`src/rtl/morse_pkg.sv`:
```
// Shared definitions for the Morse transmitter: character codes, FSM states
// and timing multipliers expressed in Morse units.
package morse_pkg;

  localparam logic [5:0] MORSE_A = 6'd0,  MORSE_B = 6'd1,  MORSE_C = 6'd2,  MORSE_D = 6'd3;
  localparam logic [5:0] MORSE_E = 6'd4,  MORSE_F = 6'd5,  MORSE_G = 6'd6,  MORSE_H = 6'd7;
  localparam logic [5:0] MORSE_I = 6'd8,  MORSE_J = 6'd9,  MORSE_K = 6'd10, MORSE_L = 6'd11;
  localparam logic [5:0] MORSE_M = 6'd12, MORSE_N = 6'd13, MORSE_O = 6'd14, MORSE_P = 6'd15;
  localparam logic [5:0] MORSE_Q = 6'd16, MORSE_R = 6'd17, MORSE_S = 6'd18, MORSE_T = 6'd19;
  localparam logic [5:0] MORSE_U = 6'd20, MORSE_V = 6'd21, MORSE_W = 6'd22, MORSE_X = 6'd23;
  localparam logic [5:0] MORSE_Y = 6'd24, MORSE_Z = 6'd25;
  localparam logic [5:0] MORSE_0 = 6'd26, MORSE_1 = 6'd27, MORSE_2 = 6'd28, MORSE_3 = 6'd29;
  localparam logic [5:0] MORSE_4 = 6'd30, MORSE_5 = 6'd31, MORSE_6 = 6'd32, MORSE_7 = 6'd33;
  localparam logic [5:0] MORSE_8 = 6'd34, MORSE_9 = 6'd35;
  localparam logic [5:0] MORSE_SPACE = 6'd36;

  typedef enum logic [2:0] {
    ST_IDLE,
    ST_MARK,
    ST_SPACE,
    ST_GAP,
    ST_WORD
  } morse_tx_state_t;

  // Durations in units; WORD_EXTRA tops up the preceding 3U gap to a 7U word gap.
  localparam logic [2:0] DOT        = 3'd1;
  localparam logic [2:0] DASH       = 3'd3;
  localparam logic [2:0] ELEM_GAP   = 3'd1;
  localparam logic [2:0] CHAR_GAP   = 3'd3;
  localparam logic [2:0] WORD_EXTRA = 3'd4;

endpackage

```
`src/rtl/morse_tx_if.sv`:
```
// Character handshake between a character source (master) and the Morse
// transmitter (slave).
interface morse_tx_if;
  logic       char_valid;
  logic [5:0] char_data;
  logic       char_ready;

  modport master (output char_valid, output char_data, input char_ready);
  modport slave  (input char_valid, input char_data, output char_ready);
endinterface

```
`src/rtl/morse_encode_lut.sv`:
```
// Combinational ITU Morse lookup: code -> element count and pattern
// (first element in pat[len-1], 1 = dash).
module morse_encode_lut
  import morse_pkg::*;
(
  input  logic [5:0] code,
  output logic [2:0] len,
  output logic [4:0] pat,
  output logic       is_space,
  output logic       is_invalid
);

  always_comb begin
    len        = 3'd0;
    pat        = 5'd0;
    is_space   = 1'b0;
    is_invalid = 1'b0;
    case (code)
      MORSE_A: begin len = 3'd2; pat = 5'b00001; end
      MORSE_B: begin len = 3'd4; pat = 5'b01000; end
      MORSE_C: begin len = 3'd4; pat = 5'b01010; end
      MORSE_D: begin len = 3'd3; pat = 5'b00100; end
      MORSE_E: begin len = 3'd1; pat = 5'b00000; end
      MORSE_F: begin len = 3'd4; pat = 5'b00010; end
      MORSE_G: begin len = 3'd3; pat = 5'b00110; end
      MORSE_H: begin len = 3'd4; pat = 5'b00000; end
      MORSE_I: begin len = 3'd2; pat = 5'b00000; end
      MORSE_J: begin len = 3'd4; pat = 5'b00111; end
      MORSE_K: begin len = 3'd3; pat = 5'b00101; end
      MORSE_L: begin len = 3'd4; pat = 5'b00100; end
      MORSE_M: begin len = 3'd2; pat = 5'b00011; end
      MORSE_N: begin len = 3'd2; pat = 5'b00010; end
      MORSE_O: begin len = 3'd3; pat = 5'b00111; end
      MORSE_P: begin len = 3'd4; pat = 5'b00110; end
      MORSE_Q: begin len = 3'd4; pat = 5'b01101; end
      MORSE_R: begin len = 3'd3; pat = 5'b00010; end
      MORSE_S: begin len = 3'd3; pat = 5'b00000; end
      MORSE_T: begin len = 3'd1; pat = 5'b00001; end
      MORSE_U: begin len = 3'd3; pat = 5'b00001; end
      MORSE_V: begin len = 3'd4; pat = 5'b00001; end
      MORSE_W: begin len = 3'd3; pat = 5'b00011; end
      MORSE_X: begin len = 3'd4; pat = 5'b01001; end
      MORSE_Y: begin len = 3'd4; pat = 5'b01011; end
      MORSE_Z: begin len = 3'd4; pat = 5'b01100; end
      MORSE_0: begin len = 3'd5; pat = 5'b11111; end
      MORSE_1: begin len = 3'd5; pat = 5'b01111; end
      MORSE_2: begin len = 3'd5; pat = 5'b00111; end
      MORSE_3: begin len = 3'd5; pat = 5'b00011; end
      MORSE_4: begin len = 3'd5; pat = 5'b00001; end
      MORSE_5: begin len = 3'd5; pat = 5'b00000; end
      MORSE_6: begin len = 3'd5; pat = 5'b10000; end
      MORSE_7: begin len = 3'd5; pat = 5'b11000; end
      MORSE_8: begin len = 3'd5; pat = 5'b11100; end
      MORSE_9: begin len = 3'd5; pat = 5'b11110; end
      MORSE_SPACE: is_space = 1'b1;
      default:     is_invalid = 1'b1;
    endcase
  end

endmodule

```
`src/rtl/morse_tx.sv`:
```
// Morse transmitter: accepts character codes and keys them out with standard
// unit timing. Define MORSE_TX_SIDETONE_EN to build the sidetone generator.
module morse_tx
  import morse_pkg::*;
#(
  parameter int unsigned UNIT_CYCLES      = 5_000_000,
  parameter int unsigned TONE_HALF_CYCLES = 50_000
) (
  input  logic         clk_100Mhz,
  input  logic         reset,
  morse_tx_if.slave    char_if,
  output logic         key,
  output logic         tone,
  output logic         busy,
  output logic         char_done,
  output logic         char_err
);

  localparam int unsigned CW = $clog2(UNIT_CYCLES);
  localparam logic [CW-1:0] CYC_LAST = CW'(UNIT_CYCLES - 1);

  if (UNIT_CYCLES < 2) begin : g_bad_unit
    $error("morse_tx: UNIT_CYCLES must be at least 2");
  end
  if (TONE_HALF_CYCLES < 1) begin : g_bad_tone
    $error("morse_tx: TONE_HALF_CYCLES must be at least 1");
  end

  morse_tx_state_t r_state;
  logic [CW-1:0]   r_cyc;
  logic [2:0]      r_units;
  logic [2:0]      r_idx;
  logic [4:0]      r_pat;
  logic            r_key, r_busy, r_done, r_err;

  logic [2:0] w_len;
  logic [4:0] w_pat;
  logic       w_is_space, w_is_invalid;
  logic [2:0] w_first_idx, w_next_idx;

  morse_encode_lut u_lut (
    .code       (char_if.char_data),
    .len        (w_len),
    .pat        (w_pat),
    .is_space   (w_is_space),
    .is_invalid (w_is_invalid)
  );

  assign w_first_idx        = w_len - 3'd1;
  assign w_next_idx         = r_idx - 3'd1;
  assign char_if.char_ready = (r_state == ST_IDLE);

  // Each non-idle state runs r_units whole units; r_cyc wraps once per unit.
  always_ff @(posedge clk_100Mhz) begin
    if (!reset) begin
      r_state <= ST_IDLE;
      r_cyc   <= '0;
      r_units <= '0;
      r_idx   <= '0;
      r_pat   <= '0;
      r_key   <= 1'b0;
      r_busy  <= 1'b0;
      r_done  <= 1'b0;
      r_err   <= 1'b0;
    end else begin
      r_done <= 1'b0;
      r_err  <= 1'b0;
      if (r_state == ST_IDLE) begin
        r_cyc <= '0;
        if (char_if.char_valid) begin
          if (w_is_invalid) begin
            r_err <= 1'b1;
          end else if (w_is_space) begin
            r_state <= ST_WORD;
            r_units <= WORD_EXTRA;
            r_busy  <= 1'b1;
          end else begin
            r_state <= ST_MARK;
            r_pat   <= w_pat;
            r_idx   <= w_first_idx;
            r_units <= w_pat[w_first_idx] ? DASH : DOT;
            r_key   <= 1'b1;
            r_busy  <= 1'b1;
          end
        end
      end else if (r_cyc != CYC_LAST) begin
        r_cyc <= r_cyc + 1'b1;
      end else begin
        r_cyc <= '0;
        if (r_units != 3'd1) begin
          r_units <= r_units - 3'd1;
        end else begin
          case (r_state)
            ST_MARK: begin
              r_key <= 1'b0;
              if (r_idx != 3'd0) begin
                r_state <= ST_SPACE;
                r_units <= ELEM_GAP;
              end else begin
                r_state <= ST_GAP;
                r_units <= CHAR_GAP;
              end
            end
            ST_SPACE: begin
              r_state <= ST_MARK;
              r_idx   <= w_next_idx;
              r_units <= r_pat[w_next_idx] ? DASH : DOT;
              r_key   <= 1'b1;
            end
            default: begin
              r_state <= ST_IDLE;
              r_units <= '0;
              r_busy  <= 1'b0;
              r_done  <= 1'b1;
            end
          endcase
        end
      end
    end
  end

  assign key       = r_key;
  assign busy      = r_busy;
  assign char_done = r_done;
  assign char_err  = r_err;

`ifdef MORSE_TX_SIDETONE_EN
  localparam int unsigned TW = $clog2(TONE_HALF_CYCLES + 1);
  localparam logic [TW-1:0] TONE_LAST = TW'(TONE_HALF_CYCLES - 1);

  logic [TW-1:0] r_tone_cnt;
  logic          r_tone;

  // Held at zero while keyed off so every mark starts on a fresh low half-period.
  always_ff @(posedge clk_100Mhz) begin
    if (!reset || !r_key) begin
      r_tone_cnt <= '0;
      r_tone     <= 1'b0;
    end else if (r_tone_cnt == TONE_LAST) begin
      r_tone_cnt <= '0;
      r_tone     <= ~r_tone;
    end else begin
      r_tone_cnt <= r_tone_cnt + 1'b1;
    end
  end

  assign tone = r_tone;
`else
  assign tone = 1'b0;
`endif

endmodule
```
`src/flat_wrapper.sv`:
```
// flat-port wrapper written by rule: the top's interface ports become plain ports
module morse_tx_flat import morse_pkg::*;
#(
  parameter int unsigned UNIT_CYCLES      = 5_000_000,
  parameter int unsigned TONE_HALF_CYCLES = 50_000
)
  (clk_100Mhz, reset, key, tone, busy, char_done, char_err, char_if_char_valid, char_if_char_data, char_if_char_ready);
  morse_tx_if char_if_i ();
  input  logic clk_100Mhz;
  input  logic reset;
  output logic key;
  output logic tone;
  output logic busy;
  output logic char_done;
  output logic char_err;
  input wire logic [$bits(char_if_i.char_valid)-1:0] char_if_char_valid;
  input wire logic [$bits(char_if_i.char_data)-1:0] char_if_char_data;
  output wire logic [$bits(char_if_i.char_ready)-1:0] char_if_char_ready;
  assign char_if_i.char_valid = char_if_char_valid;
  assign char_if_i.char_data = char_if_char_data;
  assign char_if_char_ready = char_if_i.char_ready;
  morse_tx #(.UNIT_CYCLES(UNIT_CYCLES), .TONE_HALF_CYCLES(TONE_HALF_CYCLES)) u_core (.clk_100Mhz(clk_100Mhz), .reset(reset), .char_if(char_if_i), .key(key), .tone(tone), .busy(busy), .char_done(char_done), .char_err(char_err));
endmodule
```
`config.mk`:
```
export PLATFORM = ihp-sg13g2
export DESIGN_NAME = morse_tx_flat
export DESIGN_NICKNAME = d
export VERILOG_FILES = /design/src/rtl/morse_pkg.sv /design/src/rtl/morse_tx_if.sv /design/src/rtl/morse_encode_lut.sv /design/src/rtl/morse_tx.sv /design/src/flat_wrapper.sv
export SDC_FILE = /design/constraint.sdc
export NUM_CORES = 1
export LEC_CHECK = 0
export BUFFER_PORTS_ARGS = -buffer_cell sg13g2_buf_4
export CORE_MARGIN = 22
export CORE_UTILIZATION = 30
export CTS_CLUSTER_SIZE = 8
export DETAILED_ROUTE_END_ITERATION = 10
export GPL_TIMING_DRIVEN = 0
export PLACE_DENSITY = 0.44
export SYNTH_ARGS = -nofsm -noshare
export SYNTH_HDL_FRONTEND = slang
export SYNTH_HIERARCHICAL = 1
export SYNTH_SLANG_ARGS = --single-unit
```
`constraint.sdc`:
```
create_clock -name clk_100Mhz -period 1.8 [get_ports clk_100Mhz]
set_clock_uncertainty 0.05 [all_clocks]
set_input_delay 0.36 -clock clk_100Mhz [delete_from_list [all_inputs] [get_ports clk_100Mhz]]
set_output_delay 0.36 -clock clk_100Mhz [all_outputs]
set_load 0.02 [all_outputs]
```
`ihp-sg13g2_excerpts/config.mk`:
```
# Some lines of ihp-sg13g2/config.mk
# The design's config.mk overrides what is set with ?=.
export DONT_USE_CELLS += \
sg13g2_lgcp_1 \
sg13g2_sighold \
sg13g2_slgcp_1 \
sg13g2_dfrbp_2
export CORE_MARGIN ?= 17.5
export PLACE_DENSITY ?= 0.65
export MIN_ROUTING_LAYER    ?= Metal2
export MAX_ROUTING_LAYER    ?= Metal5
```
`ihp-sg13g2_excerpts/tech.lef`:
```
# Some lines of ihp-sg13g2/lef/sg13g2_tech.lef
LAYER Metal2
  TYPE ROUTING ;
  DIRECTION VERTICAL ;
  PITCH 0.48 ;
  WIDTH 0.20 ;
END Metal2
LAYER Metal3
  TYPE ROUTING ;
  DIRECTION HORIZONTAL ;
  PITCH 0.42 ;
  WIDTH 0.20 ;
END Metal3
LAYER Metal4
  TYPE ROUTING ;
  DIRECTION VERTICAL ;
  PITCH 0.48 ;
  WIDTH 0.20 ;
END Metal4
LAYER Metal5
  TYPE ROUTING ;
  DIRECTION HORIZONTAL ;
  PITCH 0.42 ;
  WIDTH 0.20 ;
END Metal5
# Some lines of ihp-sg13g2/lef/sg13g2_stdcell.lef
SITE CoreSite
  CLASS CORE ;
  SIZE 0.48 BY 3.78 ;
END CoreSite
```
`ihp-sg13g2_excerpts/setRC.tcl`:
```
# Some lines of ihp-sg13g2/setRC.tcl
# kohm/um and pF/um, for estimates until the routed wires are extracted.
set_layer_rc -layer Metal2 -resistance 2.53519E-03 -capacitance 1.69121E-04
set_layer_rc -layer Metal3 -resistance 1.54329E-03 -capacitance 1.82832E-04
set_layer_rc -layer Metal4 -resistance 6.31424E-04 -capacitance 1.66454E-04
set_layer_rc -layer Metal5 -resistance 6.84051E-04 -capacitance 8.57431E-05
set_wire_rc -signal -resistance 2.07259E-03 -capacitance 1.73072E-04
set_wire_rc -clock -resistance 2.48603E-03 -capacitance 1.44812E-04
```
`ihp-sg13g2_excerpts/cells.lib`:
```
/* Parts of the Liberty data used for synthesis and timing (excerpt, values as in the source). It
   holds, for a selection of cell families, the type with the most instances after synthesis of run
   1. Some cells of the worst setup path after synthesis of run 1 are included. Some of that path's
   arcs have their delay table, with only the index points near the path's slews and loads. Of an
   arc's conditions, only those that set its delay on the path are kept. Further tables are
   examples, with their first few index points only. Other cells, attributes and tables are omitted.
   */
/* ihp-sg13g2/lib/sg13g2_stdcell_typ_1p20V_25C.lib */
library (sg13g2_stdcell_typ_1p20V_25C) {
  delay_model : table_lookup;
  capacitive_load_unit (1,pf);
  leakage_power_unit : "1pW";
  time_unit : "1ns";
  voltage_unit : "1V";
  nom_temperature : 25;
  nom_voltage : 1.2;
  operating_conditions (sg13g2_stdcell_typ_1p20V_25C) {
    process : 1;
    temperature : 25;
    voltage : 1.2;
  }
  lu_table_template (TIMING_DELAY_7x7ds1) {
    variable_1 : input_net_transition;
    variable_2 : total_output_net_capacitance;
  }
  power_lut_template (passive_POWER_7x1ds1) {
    variable_1 : input_transition_time;
  }
  cell (sg13g2_a22oi_1) {
    area : 10.8486;
    pin (Y) {
      direction : "output";
      function : "!((A1*A2)+(B1*B2))";
      timing () {
        related_pin : "B1";
        timing_sense : negative_unate;
        timing_type : combinational;
        when : "(A1 * !A2)";
        cell_fall (TIMING_DELAY_7x7ds1) {
          index_1 ("0.0186, 0.0966, 0.174");
          index_2 ("0.001, 0.0234");
          values ( \
            "0.0392895, 0.132523", \
            "0.0650739, 0.169775", \
            "0.0807496, 0.201356" \
          );
        }
      }
    }
    pin (A1) {
      direction : "input";
      capacitance : 0.00310361;
    }
    pin (A2) {
      direction : "input";
      capacitance : 0.00309569;
    }
    pin (B1) {
      direction : "input";
      capacitance : 0.00303787;
    }
    pin (B2) {
      direction : "input";
      capacitance : 0.00301539;
    }
  }
  cell (sg13g2_buf_8) {
    area : 23.5872;
    pin (X) {
      direction : "output";
      function : "A";
      timing () {
        related_pin : "A";
        timing_sense : positive_unate;
        timing_type : combinational;
        cell_fall (TIMING_DELAY_7x7ds1) {
          index_1 ("0.0186, 0.0966, 0.174");
          index_2 ("0.001, 0.1872");
          values ( \
            "0.0630408, 0.128584", \
            "0.100198, 0.166951", \
            "0.124937, 0.193854" \
          );
        }
      }
    }
    pin (A) {
      direction : "input";
      capacitance : 0.00856578;
    }
  }
  cell (sg13g2_dfrbpq_1) {
    area : 48.9888;
    cell_leakage_power : 510.516;
    pin (Q) {
      direction : "output";
      function : "IQ";
    }
    pin (CLK) {
      direction : "input";
      capacitance : 0.00276968;
      internal_power () {
        rise_power (passive_POWER_7x1ds1) {
          index_1 ("0.0186, 0.0966, 0.174");
          values ( \
            "0.0110468, 0.0106605, 0.0106869" \
          );
        }
      }
    }
    pin (D) {
      direction : "input";
      capacitance : 0.00141962;
    }
    pin (RESET_B) {
      direction : "input";
      capacitance : 0.00508666;
    }
    ff (IQ,IQN) {
      clear : "RESET_B'";
      clocked_on : "CLK";
      next_state : "D";
    }
  }
  cell (sg13g2_mux2_1) {
    area : 18.144;
    pin (X) {
      direction : "output";
      function : "(!S*A0)+(S*A1)";
      timing () {
        related_pin : "S";
        timing_sense : negative_unate;
        timing_type : combinational;
        when : "(A0 * !A1)";
        cell_fall (TIMING_DELAY_7x7ds1) {
          index_1 ("0.174, 0.3294, 0.6408");
          index_2 ("0.001, 0.0234, 0.039");
          values ( \
            "0.193266, 0.259153, 0.295551", \
            "0.223782, 0.289763, 0.326061", \
            "0.268417, 0.334422, 0.370815" \
          );
        }
      }
    }
    pin (A0) {
      direction : "input";
      capacitance : 0.00278055;
    }
    pin (A1) {
      direction : "input";
      capacitance : 0.00288461;
    }
    pin (S) {
      direction : "input";
      capacitance : 0.00505031;
    }
  }
  cell (sg13g2_nand2_1) {
    area : 7.2576;
    cell_leakage_power : 81.2456;
    pin (Y) {
      direction : "output";
      function : "!(A*B)";
    }
    pin (A) {
      direction : "input";
      capacitance : 0.00288593;
    }
    pin (B) {
      direction : "input";
      capacitance : 0.00297812;
    }
  }
  cell (sg13g2_nand3b_1) {
    area : 12.7008;
    pin (Y) {
      direction : "output";
      function : "!(!A_N*B*C)";
      timing () {
        related_pin : "B";
        timing_sense : negative_unate;
        timing_type : combinational;
        cell_rise (TIMING_DELAY_7x7ds1) {
          index_1 ("0.0186, 0.0966, 0.174");
          index_2 ("0.001, 0.0234, 0.039");
          values ( \
            "0.0291764, 0.0932452, 0.136665", \
            "0.0570372, 0.136611, 0.18119", \
            "0.0722879, 0.171515, 0.220624" \
          );
        }
      }
    }
    pin (A_N) {
      direction : "input";
      capacitance : 0.00222256;
    }
    pin (B) {
      direction : "input";
      capacitance : 0.00297309;
    }
    pin (C) {
      direction : "input";
      capacitance : 0.00298984;
    }
  }
  cell (sg13g2_nor2_1) {
    area : 7.2576;
    cell_leakage_power : 82.9235;
    pin (Y) {
      direction : "output";
      function : "!(A+B)";
    }
    pin (A) {
      direction : "input";
      capacitance : 0.00304068;
    }
    pin (B) {
      direction : "input";
      capacitance : 0.00291906;
    }
  }
  cell (sg13g2_o21ai_1) {
    area : 9.072;
    cell_leakage_power : 126.64;
    pin (Y) {
      direction : "output";
      function : "!((A1+A2)*B1)";
      timing () {
        related_pin : "A2";
        timing_sense : negative_unate;
        timing_type : combinational;
        cell_rise (TIMING_DELAY_7x7ds1) {
          index_1 ("0.0186, 0.0966");
          index_2 ("0.001, 0.0234, 0.039, 0.0648");
          values ( \
            "0.0584838, 0.216364, 0.323736, 0.501108", \
            "0.0878974, 0.251992, 0.359716, 0.537206" \
          );
        }
      }
    }
    pin (A1) {
      direction : "input";
      capacitance : 0.00337155;
    }
    pin (A2) {
      direction : "input";
      capacitance : 0.0033406;
    }
    pin (B1) {
      direction : "input";
      capacitance : 0.00320963;
    }
  }
}
```
# After elaboration in Yosys (flattened, before gate mapping)
# Index checks and enable logic that the tools add are counted.
dict set report classes {
  n_bitwise 3
  n_div 0
  eq_ne 46
  order_cmp 2
  shift 0
  add_sub_neg 4
  mux 47
  n_reduce_logical 27
  mul 0
}
# op n
set ops {}
lappend ops {{6-bit by 5-bit == test with 1-bit output (second input constant)} 16}
lappend ops {{5-bit one-hot mux with 19 select lines} 1}
lappend ops {{3-bit two-way mux} 19}
lappend ops {{6-bit by 4-bit == test with 1-bit output (second input constant)} 8}
lappend ops {{37-bit OR reduction} 1}
lappend ops {{6-bit == test (second input constant)} 5}
lappend ops {{6-bit by 3-bit == test with 1-bit output (second input constant)} 4}
lappend ops {{23-bit by 1-bit adder with 23-bit output (second input constant)} 1}
lappend ops {{23-bit inequality test (second input constant)} 1}
lappend ops {{1-bit two-way mux} 18}
lappend ops {{3-bit one-hot mux with 5 select lines} 1}
lappend ops {{6-bit by 2-bit == test with 1-bit output (second input constant)} 2}
lappend ops {{6-bit AND reduction} 2}
lappend ops {{12-bit OR reduction} 1}
lappend ops {{3-bit OR reduction} 4}
lappend ops {{2-bit inequality test (second input constant)} 5}
lappend ops {{10-bit OR reduction} 1}
lappend ops {{3-bit by 1-bit subtractor with 3-bit output (second input constant)} 3}
lappend ops {{3-bit by 4-bit < comparator with 1-bit output (second input constant)} 2}
lappend ops {{4-bit AND reduction} 2}
lappend ops {{2-bit OR reduction} 4}
lappend ops {{4-bit OR reduction} 2}
lappend ops {{8-bit OR reduction} 1}
lappend ops {{1-bit binary-select mux with 3-bit select} 2}
lappend ops {{17 further kinds} 23}
dict set report word_totals {
  mem_count 0
  romBits 0
  out_inout_bits 6
  wordCells 138
  ff_bits 41
  latch_bits 0
  mem_bits_rw 0
  input_bits 9
}

# Logic depth before layout (Yosys ltp)
# Gate-level depths: netlist of run 1.
dict set report depth {
  depth_word 11
  ltp_mapped 11
  ltp_nobuf 10
}

# Modules after synthesis
# Netlist of run 1, hierarchy kept.
# module area_each_um2 cells_per_inst instances seq_area_each_um2
set modules_own_cells {}
lappend modules_own_cells {morse_tx 4073.3 249 1 2008.5}
lappend modules_own_cells {morse_encode_lut 997.8 98 1 0.0}

# Least setup slack after synthesis of run 1
# Ideal clock, no wire load.
dict set report synth_path {
  path_kind {in2reg}
  startpoint {input port char_if_char_data[2]}
  endpoint {register u_core.r_units[1]}
  arrival_time_ns 1.469
  t_required_ns 1.624
  path_buffers 2
  path_stages 10
  path_slack_ns 0.156
  setup_ns 0.126
  path_cell_list {buf_8 buf_2 o21ai_1 a22oi_1 o21ai_1 mux2_1 nand3b_1 nand4_1 a22oi_1 a21oi_1}
}
dict set report synth_between {
  elab_chain_len 11
  elab_cells_between_ends 62
  cone_classes {1 x add/sub; 37 x eq/ne; 10 x mux; 14 x reduce/logical}
}
# item line
set synth_rtl {}
lappend synth_rtl {{start: declaration} flat_wrapper.sv:17} ;# input wire logic [$bits(char_if_i.char_data)-1:0] char_if_char_data;
lappend synth_rtl {{6-bit by 5-bit == test with 1-bit output (tied with other cells)} morse_encode_lut.sv:18} ;# case (code)
lappend synth_rtl {{12-bit OR reduction (no source line) (tied with other cells)} --}
lappend synth_rtl {{3-bit one-hot mux with 5 select lines *} morse_encode_lut.sv:18}
lappend synth_rtl {{named net u_core.w_len[0]} morse_tx.sv:36} ;# logic [2:0] w_len;
lappend synth_rtl {{3-bit by 1-bit subtractor with 3-bit output *} morse_tx.sv:49} ;# assign w_first_idx = w_len - 3'd1;
lappend synth_rtl {{1-bit binary-select mux with 3-bit select *} morse_tx.sv:81} ;# r_units <= w_pat[w_first_idx] ? DASH : DOT;
lappend synth_rtl {{1-bit two-way mux (not written as such) *} morse_tx.sv:81}
lappend synth_rtl {{2-bit two-way mux *} morse_tx.sv:81}
lappend synth_rtl {{3-bit two-way mux *} morse_tx.sv:73} ;# end else if (w_is_space) begin
lappend synth_rtl {{3-bit two-way mux *} morse_tx.sv:71} ;# if (w_is_invalid) begin
lappend synth_rtl {{3-bit two-way mux *} morse_tx.sv:70} ;# if (char_if.char_valid) begin
lappend synth_rtl {{3-bit two-way mux *} morse_tx.sv:68} ;# if (r_state == ST_IDLE) begin
lappend synth_rtl {{end signal: assignment} morse_tx.sv:81}
lappend synth_rtl {{end signal: assignment} morse_tx.sv:91} ;# r_units <= r_units - 3'd1;
lappend synth_rtl {{end signal: assignment} morse_tx.sv:107} ;# r_units <= r_pat[w_next_idx] ? DASH : DOT;
lappend synth_rtl {{end: declaration} morse_tx.sv:31} ;# logic [2:0] r_units;
# Mark *: on every way through the listed nets, which the timed path passes. The rest lies on a longest branch. The select of a mux whose other input is x is not followed.
# A chain may end at the register's enable or synchronous reset.

# Final worst setup path of run 1
dict set report layout_path {
  startpoint {input port char_if_char_data[4]}
  endpoint {register u_core.r_idx[2]}
}
dict set report layout_between {
  elab_chain_len 8
  elab_cells_between_ends 53
  cone_classes {1 x add/sub; 38 x eq/ne; 6 x mux; 8 x reduce/logical}
}
# item line
set layout_rtl {}
lappend layout_rtl {{6-bit by 5-bit == test with 1-bit output (tied with other cells)} morse_encode_lut.sv:18}
lappend layout_rtl {{12-bit OR reduction (no source line) (tied with other cells)} --}
lappend layout_rtl {{3-bit one-hot mux with 5 select lines *} morse_encode_lut.sv:18}
lappend layout_rtl {{named net u_core.w_len[0]} morse_tx.sv:36}
lappend layout_rtl {{3-bit by 1-bit subtractor with 3-bit output *} morse_tx.sv:49}
lappend layout_rtl {{3-bit two-way mux *} morse_tx.sv:73}
lappend layout_rtl {{3-bit two-way mux *} morse_tx.sv:71}
lappend layout_rtl {{3-bit two-way mux *} morse_tx.sv:70}
lappend layout_rtl {{3-bit two-way mux *} morse_tx.sv:68}
lappend layout_rtl {{end signal: assignment} morse_tx.sv:80} ;# r_idx <= w_first_idx;
lappend layout_rtl {{end signal: assignment} morse_tx.sv:106} ;# r_idx <= w_next_idx;
lappend layout_rtl {{end: declaration} morse_tx.sv:32} ;# logic [2:0] r_idx;
# Marks and branches as above.

# The excerpt's cells in the synthesized netlist of run 1
# cell_type n total_area_um2
set synth_cells_by_type {}
lappend synth_cells_by_type {nor2_1 55 399.2}
lappend synth_cells_by_type {dfrbpq_1 41 2008.5}
lappend synth_cells_by_type {o21ai_1 28 254.0}
lappend synth_cells_by_type {nand2_1 23 166.9}
lappend synth_cells_by_type {mux2_1 9 163.3}
lappend synth_cells_by_type {buf_8 5 117.9}
lappend synth_cells_by_type {a22oi_1 5 54.2}
lappend synth_cells_by_type {nand3b_1 2 25.4}
lappend synth_cells_by_type {{other types (28)} 179 1881.5}
lappend synth_cells_by_type {total 347 5071.1}

# Worst setup path after synthesis of run 1, arc by arc
# Ideal clock, no wire load.
dict set report synth_launch {
  path_kind {in2reg}
  port_arrival_ns 0.3600
}
# cell_type pins edges input_transition_ns load_pF cell_delay_ns out_arrival_ns
set synth_arcs {}
lappend synth_arcs {buf_8 {A to X} {fall to fall} 0.0000 0.0317 0.0650 0.4250}
lappend synth_arcs {buf_2 {A to X} {fall to fall} 0.0268 0.0296 0.1034 0.5283}
lappend synth_arcs {o21ai_1 {A1 to Y} {fall to rise} 0.0573 0.0032 0.0964 0.6247}
lappend synth_arcs {a22oi_1 {B1 to Y} {rise to fall} 0.0711 0.0032 0.0663 0.6911}
lappend synth_arcs {o21ai_1 {A2 to Y} {fall to rise} 0.0558 0.0257 0.2492 0.9402}
lappend synth_arcs {mux2_1 {S to X} {rise to fall} 0.2844 0.0029 0.2204 1.1607}
lappend synth_arcs {nand3b_1 {B to Y} {fall to rise} 0.0357 0.0031 0.0417 1.2024}
lappend synth_arcs {nand4_1 {D to Y} {rise to fall} 0.0428 0.0031 0.1080 1.3103}
lappend synth_arcs {a22oi_1 {A1 to Y} {fall to rise} 0.0965 0.0031 0.0948 1.4051}
lappend synth_arcs {a21oi_1 {A2 to Y} {rise to fall} 0.0677 0.0014 0.0638 1.4689}
dict set report synth_capture {
  arrival_time_ns 1.4689
  t_required_ns 1.6244
  path_slack_ns 0.1556
}

==> flow_summary.json, run 1 <==
{
  "drv_fanout": 0,
  "fin_crit_ns": 1.686,
  "crit_start": "char_if_char_data[4]",
  "start_util_pct": 30.45,
  "drv_slew": 0,
  "syn_avg_cell_area_sq_um": 14.61,
  "h-tree-depth": 3,
  "peakVddDrop_uv": 5560,
  "critPathKind": "in2reg",
  "holdCritStartpoint": "reset",
  "maxSlewHeadroom_pct": 87.47,
  "syn2layout_area_growth_pct": 16.85,
  "p_sw_mw": 0.3908,
  "ant_nets": 0,
  "worst_hold_path.num_cells": 3,
  "setup_tns_ns": 0,
  "final_util_pct": 35.58,
  "r2r_slack_ns": 0.19,
  "num_rows": 34,
  "io_buffers": 11,
  "crit-reg2reg-capture": "u_core/r_pat[0]",
  "leakagePower_nw": 686.1,
  "fillers": 1128,
  "synth_area_sq_mm": 0.005071,
  "crit_path_top_delay_cell": "buf_4",
  "worstSkewPairLatency_ns": 0.23,
  "io_pins": 15,
  "syn_inst": 347,
  "crit_path_max_incr_delay_ns": 0.13,
  "root_buffer": "buf_4",
  "hold_end": "u_core/busy",
  "worst_setup_path_end_kind": "register",
  "hold_viol": 0,
  "overflow": 0,
  "drt-initial-drc-count": 147,
  "tapCellCount": 0,
  "clockPowerShare_pct": 21.3,
  "crit_fanout": 8,
  "powerDensity_mw_per_mm2": 332.4,
  "finalPower_mw": 1.970,
  "maxCapViolCount": 0,
  "grt_pass1_wl_microns": 15210,
  "rsz0062_at_grt": "no",
  "cts_tree": "done",
  "max_freq_mhz": 593.0,
  "p_int_mw": 1.579,
  "worst_setup_path_start_kind": "input pin",
  "rr_worst_depth": 12,
  "worstMarginPinSlew_ns": 0.3141,
  "placed_cell_area_sq_mm": 0.005645,
  "grt_antenna_before_repair": 0,
  "hpwlAfterDp_microns": 7123,
  "finalSetupViolCount": 0,
  "ys.warnings.count": 5,
  "final_area_sq_mm": 0.005926,
  "dr.pass1.iters": 4,
  "cp_num_buf_inv": 7,
  "grt_pass1_vias": 2552,
  "final_common_cell": "nor2_1",
  "fin_nets": 444,
  "whs_ns": 0.2540,
  "track_usage_pct": 4.317,
  "drc": 0,
  "post-place-ws_ns": -0.4781,
  "combPwrFrac_pct": 13.8,
  "drive_above_1_share_pct": 12.95,
  "hold_path_class": "in2reg",
  "synthDistinctLibCells": 36,
  "grt_max_degree": 9,
  "wl_per_cell_microns": 20.90,
  "crit_family": "buffers and inverters",
  "via_count": 2472,
  "dp_cells": 415,
  "setup_ws_ns": 0.1135,
  "fp.dieH_microns": 174.0,
  "cts_buffers": 9,
  "post_drt_via_cell_ratio": 5.618,
  "seq_power_share_pct": 64.9,
  "worstPathRequired_ns": 1.86,
  "ys_seq_elements": 41,
  "crit_arrival_ns": 1.74,
  "instances_no_fill": 440,
  "n_antenna_cell": 0,
  "cts_buffer_depth": 2,
  "status": "finished clean",
  "core_sq_mm": 0.01666,
  "dieArea_sq_mm": 0.03028,
  "r2r_start": "u_core/r_state[2]",
  "synth.yosys.seq_area_share_pct": 39.61,
  "clk_pin_slew_ns": 0.05,
  "fin_crit_sh_pct": 93.69,
  "gp_congestion": 0.4853,
  "mostFrequentLayoutCells": "nor2_1, dfrbpq_1, tiehi, o21ai_1, buf_4",
  "clock-sinks": 41,
  "path_common_cell": "buf_4",
  "wl_microns": 9198,
  "die_x_microns": 174.0,
  "crit_chain": "buf_4, buf_4, buf_2, buf_4, buf_4, a221oi_1, o21ai_1, o21ai_1, buf_2, buf_1, nor2_1, xnor2_1, a21oi_1, o21ai_1",
  "switching_share_pct": 19.84
}
==> cells in the mapped netlist (all sizes together) <==
master / n / area (sq um)
nand2: 24 / 177.8
xor2: 9 / 130.6
a22oi: 5 / 54.24
nor4: 8 / 119.8
tiehi: 1 / 7.258
o21ai: 28 / 254.0
dfrbpq: 41 / 2009
and3: 1 / 12.70
a221oi: 7 / 101.6
a21o: 2 / 25.40
xnor2: 18 / 261.3
nor2b: 10 / 101.6
or3: 4 / 50.80
and2: 14 / 127.0
nor3: 14 / 134.3
nand2b: 7 / 63.50
or2: 6 / 54.43
tielo: 1 / 7.258
nand4: 8 / 87.09
inv: 18 / 99.79
buf: 18 / 246.8
nor2: 55 / 399.2
and4: 3 / 43.55
nand3b: 2 / 25.40
nand3: 11 / 99.79
mux2: 9 / 163.3
a21oi: 23 / 214.1
==> cells by family after synthesis <==
| kind of cell | share of synthesized area [%] |
|---|---|
| AO/OA/AOI/OAI | 12.81 |
| multiplexers | 3.220 |
| other | 0.2862 |
| XOR/XNOR | 7.728 |
| flip-flops | 39.61 |
| buffers and inverters | 6.834 |
| AND/OR/NAND/NOR | 29.52 |
==> worst max path at each step <==
stage / endpoint / slack, ns / cells past startpoint
floorplan: u_core/r_units[1] / 0.16 / 10
global placement: u_core/r_units[1] / -0.25 / 11
detailed placement: u_core/r_units[1] / -0.48 / 13
CTS: u_core/r_units[1] / 0.03 / 14
global route: u_core/r_units[1] / 0.008 / 13
finish: u_core/r_idx[2] / 0.11 / 14
==> tightest hold or removal path, cell delays in order <==
cell	delay, ns
buf_4	0.07
inv_1	0.04
a21oi_1	0.03
==> timing repair <==
action                                  in CTS  in global routing
pin swaps                                    3                  3
endpoints found under the setup margin      15                 11
gates resized for setup                      6                  9
setup buffers                                6                  3
gates cloned                                 0                  0
hold buffers                                 0                  0
endpoints found under the hold margin        0                  0
==> power by group through the flow <==
stage	clock network, mW	registers, mW	logic (mW)
floorplan	0	1.29	0.186
global route	0.480	1.28	0.303
global placement	0	1.29	0.252
finish	0.420	1.28	0.272
CTS	0.447	1.28	0.266
detailed placement	0	1.29	0.259
==> state kept, by name, summed over array words and instances (netlist names) <==
name	count
u_core/r_units	3
u_core/busy	1
u_core/char_err	1
u_core/r_state	3
u_core/r_idx	3
u_core/r_cyc	23
u_core/key	1
u_core/r_pat	5
u_core/char_done	1
==> metal layers <==
metal	wire length (microns)	part of all wire (%)	global-route usage [%]	vias to the layer above
Metal3	4260	46	7.206	20
Metal2	4806	52	10.42	1090
Metal1	-	-	-	1362
Metal4	132	1.4	0	0
Metal5	0	0	0	-
==> area by class of cell <==
class,count,area (sq um),share of cell area (%)
Buffer,18,246.8,4.164
Clock buffer,9,130.6,2.205
Clock inverter,7,38.10,0.6430
Inverter,18,105.2,1.776
Multi-Input combinational cell,268,2718,45.87
Sequential cell,41,2009,33.89
Tie cell,42,304.8,5.144
Timing Repair Buffer,37,373.8,6.307
Note: power is estimated with default switching activity, not from simulation.
==> inputs of run 2 (changes only) <==
--- a/config.mk
+++ b/config.mk
@@ -10,8 +10,10 @@
 export CORE_UTILIZATION = 30
 export CTS_CLUSTER_SIZE = 8
 export DETAILED_ROUTE_END_ITERATION = 10
+export GPL_ROUTABILITY_DRIVEN = 0
 export GPL_TIMING_DRIVEN = 0
-export PLACE_DENSITY = 0.44
+export PLACE_DENSITY = 0.56
+export SLEW_MARGIN = 5
 export SYNTH_ARGS = -nofsm -noshare
 export SYNTH_HDL_FRONTEND = slang
 export SYNTH_HIERARCHICAL = 1
==> flow_summary.json, run 2 (synthesis gave the netlist of run 1 again) <==
{
  "syn2layout_area_growth_pct": 16.74,
  "instances_no_fill": 440,
  "cts_tree": "done",
  "post-place-ws_ns": -0.4685,
  "r2r_start": "u_core/r_state[2]",
  "hold_end": "u_core/key",
  "io_buffers": 11,
  "h-tree-depth": 3,
  "worstSkewPairLatency_ns": 0.23,
  "fin_crit_sh_pct": 94.69,
  "placed_cell_area_sq_mm": 0.005645,
  "grt_pass1_vias": 2530,
  "finalPower_mw": 1.959,
  "hold_path_class": "reg2reg",
  "finalSetupViolCount": 0,
  "leakagePower_nw": 685.5,
  "cts_buffer_depth": 2,
  "root_buffer": "buf_4",
  "ant_nets": 0,
  "status": "finished clean",
  "io_pins": 15,
  "largest_reg_flops": 23,
  "dr.pass1.iters": 4,
  "max_freq_mhz": 586.7,
  "wl_per_cell_microns": 19.97,
  "drc": 0,
  "largest_register": "u_core/r_cyc",
  "r2r_slack_ns": 0.15,
  "hold_viol": 0,
  "rr_worst_depth": 11,
  "setup_tns_ns": 0,
  "rsz0062_at_grt": "no",
  "crit_arrival_ns": 1.76,
  "reg.largest.list": "u_core/r_cyc x23, u_core/r_pat x5",
  "final_util_pct": 35.54,
  "grt_pass1_wl_microns": 14880,
  "track_usage_pct": 4.123,
  "clock-sinks": 41,
  "grt_antenna_before_repair": 0,
  "tapCellCount": 0,
  "worstPathRequired_ns": 1.86,
  "crit-reg2reg-capture": "u_core/r_idx[1]",
  "drive_above_1_share_pct": 12.73,
  "via_count": 2543,
  "setup_ws_ns": 0.09566,
  "core_sq_mm": 0.01666,
  "holdCritStartpoint": "u_core/key",
  "die_x_microns": 174.0,
  "drv_fanout": 0,
  "maxSlewHeadroom_pct": 87.56,
  "crit_fanout": 8,
  "grt_max_degree": 9,
  "dieArea_sq_mm": 0.03028,
  "overflow": 0,
  "drv_slew": 0,
  "num_rows": 34,
  "dp_cells": 415,
  "powerDensity_mw_per_mm2": 330.9,
  "worst_setup_path_end_kind": "register",
  "hpwlAfterDp_microns": 6755,
  "drt-initial-drc-count": 169,
  "fp.dieH_microns": 174.0,
  "maxCapViolCount": 0,
  "start_util_pct": 30.45,
  "final_common_cell": "nor2_1",
  "n_antenna_cell": 0,
  "postCtsHoldBufs": 0,
  "worst_setup_path_start_kind": "input pin",
  "wl_microns": 8786,
  "final_area_sq_mm": 0.005920,
  "worst_hold_path.num_cells": 2,
  "fin_nets": 444,
  "fin_crit_ns": 1.704,
  "worstMarginPinSlew_ns": 0.3118,
  "cts_buffers": 9,
  "mostFrequentLayoutCells": "nor2_1, dfrbpq_1, tiehi, o21ai_1, buf_4",
  "whs_ns": 0.2628,
  "clk_pin_slew_ns": 0.04,
  "post_drt_via_cell_ratio": 5.780,
  "peakVddDrop_uv": 1762,
  "critPathKind": "in2reg"
}
## run 2: cell count changes in the layout (fill, tap and decap cells not counted)
cell / previous run / this run
buf_2: 13 / 12
nand2_2: 1 / 2
buf_4: 25 / 24
buf_1: 21 / 23
nand2_1: 23 / 22
## run 2: layout make-up
type / count / area [sq um]
timing repair buffer: 37 / 364.7
sequential: 41 / 2009
tie: 42 / 304.8
multi-input combinational: 268 / 2722
clock inverter: 7 / 38.10
fill: 1123 / 10740
inverter: 18 / 105.2
buffer: 18 / 246.8
clock buffer: 9 / 130.6
## run 2: report_power, final
part | switching [mW] | internal, mW
logic | 0.150 | 0.121
registers | 0.0160 | 1.26
clock network | 0.215 | 0.195
total | 0.381 | 1.58
## run 2: per-layer routing
metal   vias to the layer above  wire, microns  GRT usage, %
Metal5                        -              0             0
Metal4                        0            232             0
Metal3                       48           4036         6.254
Metal2                     1135           4516         10.78
Metal1                     1360              -             -
## run 2: worst max-delay path by stage
| stage | from | end | slack (ns) | depth (start not counted) |
|---|---|---|---|---|
| after global routing | char_if_char_data[1] | u_core/r_units[1] | 0.00006 | 13 |
| after floorplan | char_if_char_data[2] | u_core/r_units[1] | 0.16 | 10 |
| after detailed placement | char_if_char_data[4] | u_core/r_units[1] | -0.47 | 12 |
| after global placement | char_if_char_data[3] | u_core/r_pat[3] | -0.22 | 10 |
| final | char_if_char_data[4] | u_core/r_units[1] | 0.1 | 13 |
| after CTS | char_if_char_data[4] | u_core/r_units[1] | 0.007 | 13 |
## run 2: critical path, stage by stage
cell     delay (ns)
buf_4          0.07
buf_4          0.09
buf_2          0.12
buf_4          0.12
buf_2          0.13
nand3_1        0.09
o21ai_1        0.06
and2_2         0.16
mux2_1         0.17
nand3_1        0.05
nand4_1        0.15
a22oi_1        0.11
a21oi_1        0.08
## run 2: repair_timing
action / CTS / global route
endpoints found under the setup margin: 14 / 11
pin swaps: 3 / 3
setup buffers: 9 / 0
gates resized for setup: 6 / 9
==> inputs of run 3 (changes only) <==
--- a/config.mk
+++ b/config.mk
@@ -12,6 +12,7 @@
 export DETAILED_ROUTE_END_ITERATION = 10
 export GPL_ROUTABILITY_DRIVEN = 0
 export GPL_TIMING_DRIVEN = 0
+export MAX_ROUTING_LAYER = Metal4
 export PLACE_DENSITY = 0.56
 export SLEW_MARGIN = 5
 export SYNTH_ARGS = -nofsm -noshare
==> flow_summary.json, run 3 (synthesis gave the netlist of run 1 again) <==
{
  "mostFrequentLayoutCells": "nor2_1, dfrbpq_1, tiehi, o21ai_1, buf_4",
  "fin_nets": 444,
  "track_usage_pct": 5.715,
  "metal2Wirelength_microns": 4494,
  "post_drt_via_cell_ratio": 5.750,
  "maxCapViolCount": 0,
  "h-tree-depth": 3,
  "io_pins": 15,
  "drv_fanout": 0,
  "setup_tns_ns": 0,
  "crit_arrival_ns": 1.75,
  "metal4_length_microns": 242,
  "powerDensity_mw_per_mm2": 330.5,
  "hpwlAfterDp_microns": 6755,
  "cts_buffers": 9,
  "seq_power_share_pct": 65.3,
  "grt_pass1_vias": 2552,
  "fin_crit_ns": 1.699,
  "largest_reg_flops": 23,
  "worst_setup_path_start_kind": "input pin",
  "route.metal3.wl_microns": 4027,
  "max_freq_mhz": 588.8,
  "num_rows": 34,
  "final_common_cell": "nor2_1",
  "clk_pin_slew_ns": 0.04,
  "grt_antenna_before_repair": 0,
  "postCtsHoldBufs": 0,
  "post-place-ws_ns": -0.4685,
  "peakVddDrop_uv": 1755,
  "finalSetupViolCount": 0,
  "setup_ws_ns": 0.1015,
  "worst_setup_path_end_kind": "register",
  "overflow": 0,
  "drv_slew": 0,
  "core_sq_mm": 0.01666,
  "maxSlewHeadroom_pct": 87.63,
  "via_count": 2530,
  "worstPathRequired_ns": 1.85,
  "clock-sinks": 41,
  "dr.pass1.iters": 4,
  "tapCellCount": 0,
  "worstSkewPairLatency_ns": 0.23,
  "switching_share_pct": 19.34,
  "ant_nets": 0,
  "die_x_microns": 174.0,
  "drive_above_1_share_pct": 12.73,
  "fp.dieH_microns": 174.0,
  "fin_crit_sh_pct": 94.36,
  "root_buffer": "buf_4",
  "crit_fanout": 8,
  "cts_buffer_depth": 2,
  "critPathKind": "in2reg",
  "start_util_pct": 30.45,
  "leakagePower_nw": 685.5,
  "status": "finished clean",
  "grt_pass1_wl_microns": 14890,
  "grt_max_degree": 9,
  "drt-initial-drc-count": 150,
  "combPwrFrac_pct": 13.8,
  "reg.largest.list": "u_core/r_cyc x23, u_core/r_pat x5",
  "largest_register": "u_core/r_cyc",
  "fillers": 1123,
  "syn2layout_area_growth_pct": 16.74,
  "p_int_mw": 1.578,
  "drc": 0,
  "cts_tree": "done",
  "rsz0062_at_grt": "no",
  "io_buffers": 11,
  "wl_microns": 8764,
  "p_sw_mw": 0.3785,
  "worstMarginPinSlew_ns": 0.3102,
  "dieArea_sq_mm": 0.03028,
  "clockPowerShare_pct": 20.9,
  "hold_path_class": "reg2reg",
  "n_antenna_cell": 0,
  "hold_viol": 0,
  "wl_per_cell_microns": 19.92
}
-- run 3: cell counts in the layout (fill, tap and decap cells not counted) --
Identical to the previous run, type by type.
-- run 3: per-stage QoR --
step	area, sq um	hold WS (ns)	cells	power, mW	util (%)
final	5920	0.2635	440	1.957	35.54
after detailed placement	5645	0.2567	415	1.550	33.89
after floorplan	5362	0.2333	387	1.478	-
after CTS	5900	0.2547	440	1.975	35.42
after global placement	5521	0.2564	398	1.541	33.15
after global routing	5920	0.2575	440	2.045	35.54
-- run 3: worst max-delay path, cell delays in order --
cell and delay [ns]:
buf_4 0.07, buf_4 0.09, buf_2 0.12, buf_4 0.12
buf_2 0.13, nand3_1 0.09, o21ai_1 0.06, and2_2 0.16
mux2_1 0.17, nand3_1 0.05, nand4_1 0.14, a22oi_1 0.10
a21oi_1 0.08
-- run 3: metal layers --
metal | track usage (%) | vias to the layer above | part of all wire (%)
Metal4 | 0 | 0 | 2.8
Metal5 | - | - | 0
Metal2 | 10.53 | 1122 | 51
Metal3 | 6.402 | 52 | 46
Metal1 | - | 1356 | -
-- run 3: path summary, 6_finish.rpt --
check | endpoint | slack [ns] | start | cells past startpoint
setup / recovery | u_core/r_units[1] | 0.10 | char_if_char_data[4] | 13
hold / removal | u_core/key | 0.26 | u_core/key | 2
setup reg to reg | u_core/r_pat[0] | 0.16 | u_core/r_state[2] | 12
hold reg to reg | u_core/key | 0.26 | u_core/key | 2
-- run 3: layout make-up --
cell class / count / area, sq um / area share (%)
plain buffers: 18 / 246.8 / 4.168
clock buffers: 9 / 130.6 / 2.207
clock inverters: 7 / 38.10 / 0.6436
inverters: 18 / 105.2 / 1.778
multi-input cells: 268 / 2722 / 45.97
flip-flops and latches: 41 / 2009 / 33.93
tie cells: 42 / 304.8 / 5.149
repair buffers: 37 / 364.7 / 6.160
-- run 3: timing repair --
item | CTS | global route
resized for setup | 6 | 9
setup buffers | 9 | 0
setup endpoints to repair | 14 | 11
pin swaps | 3 | 5
-- run 3: power by group through the flow --
| stage | clock network, mW | logic (mW) | registers [mW] |
|---|---|---|---|
| detailed placement | 0 | 0.256 | 1.29 |
| CTS | 0.432 | 0.265 | 1.28 |
| floorplan | 0 | 0.186 | 1.29 |
| finish | 0.409 | 0.270 | 1.28 |
| global route | 0.467 | 0.300 | 1.28 |
| global placement | 0 | 0.247 | 1.29 |
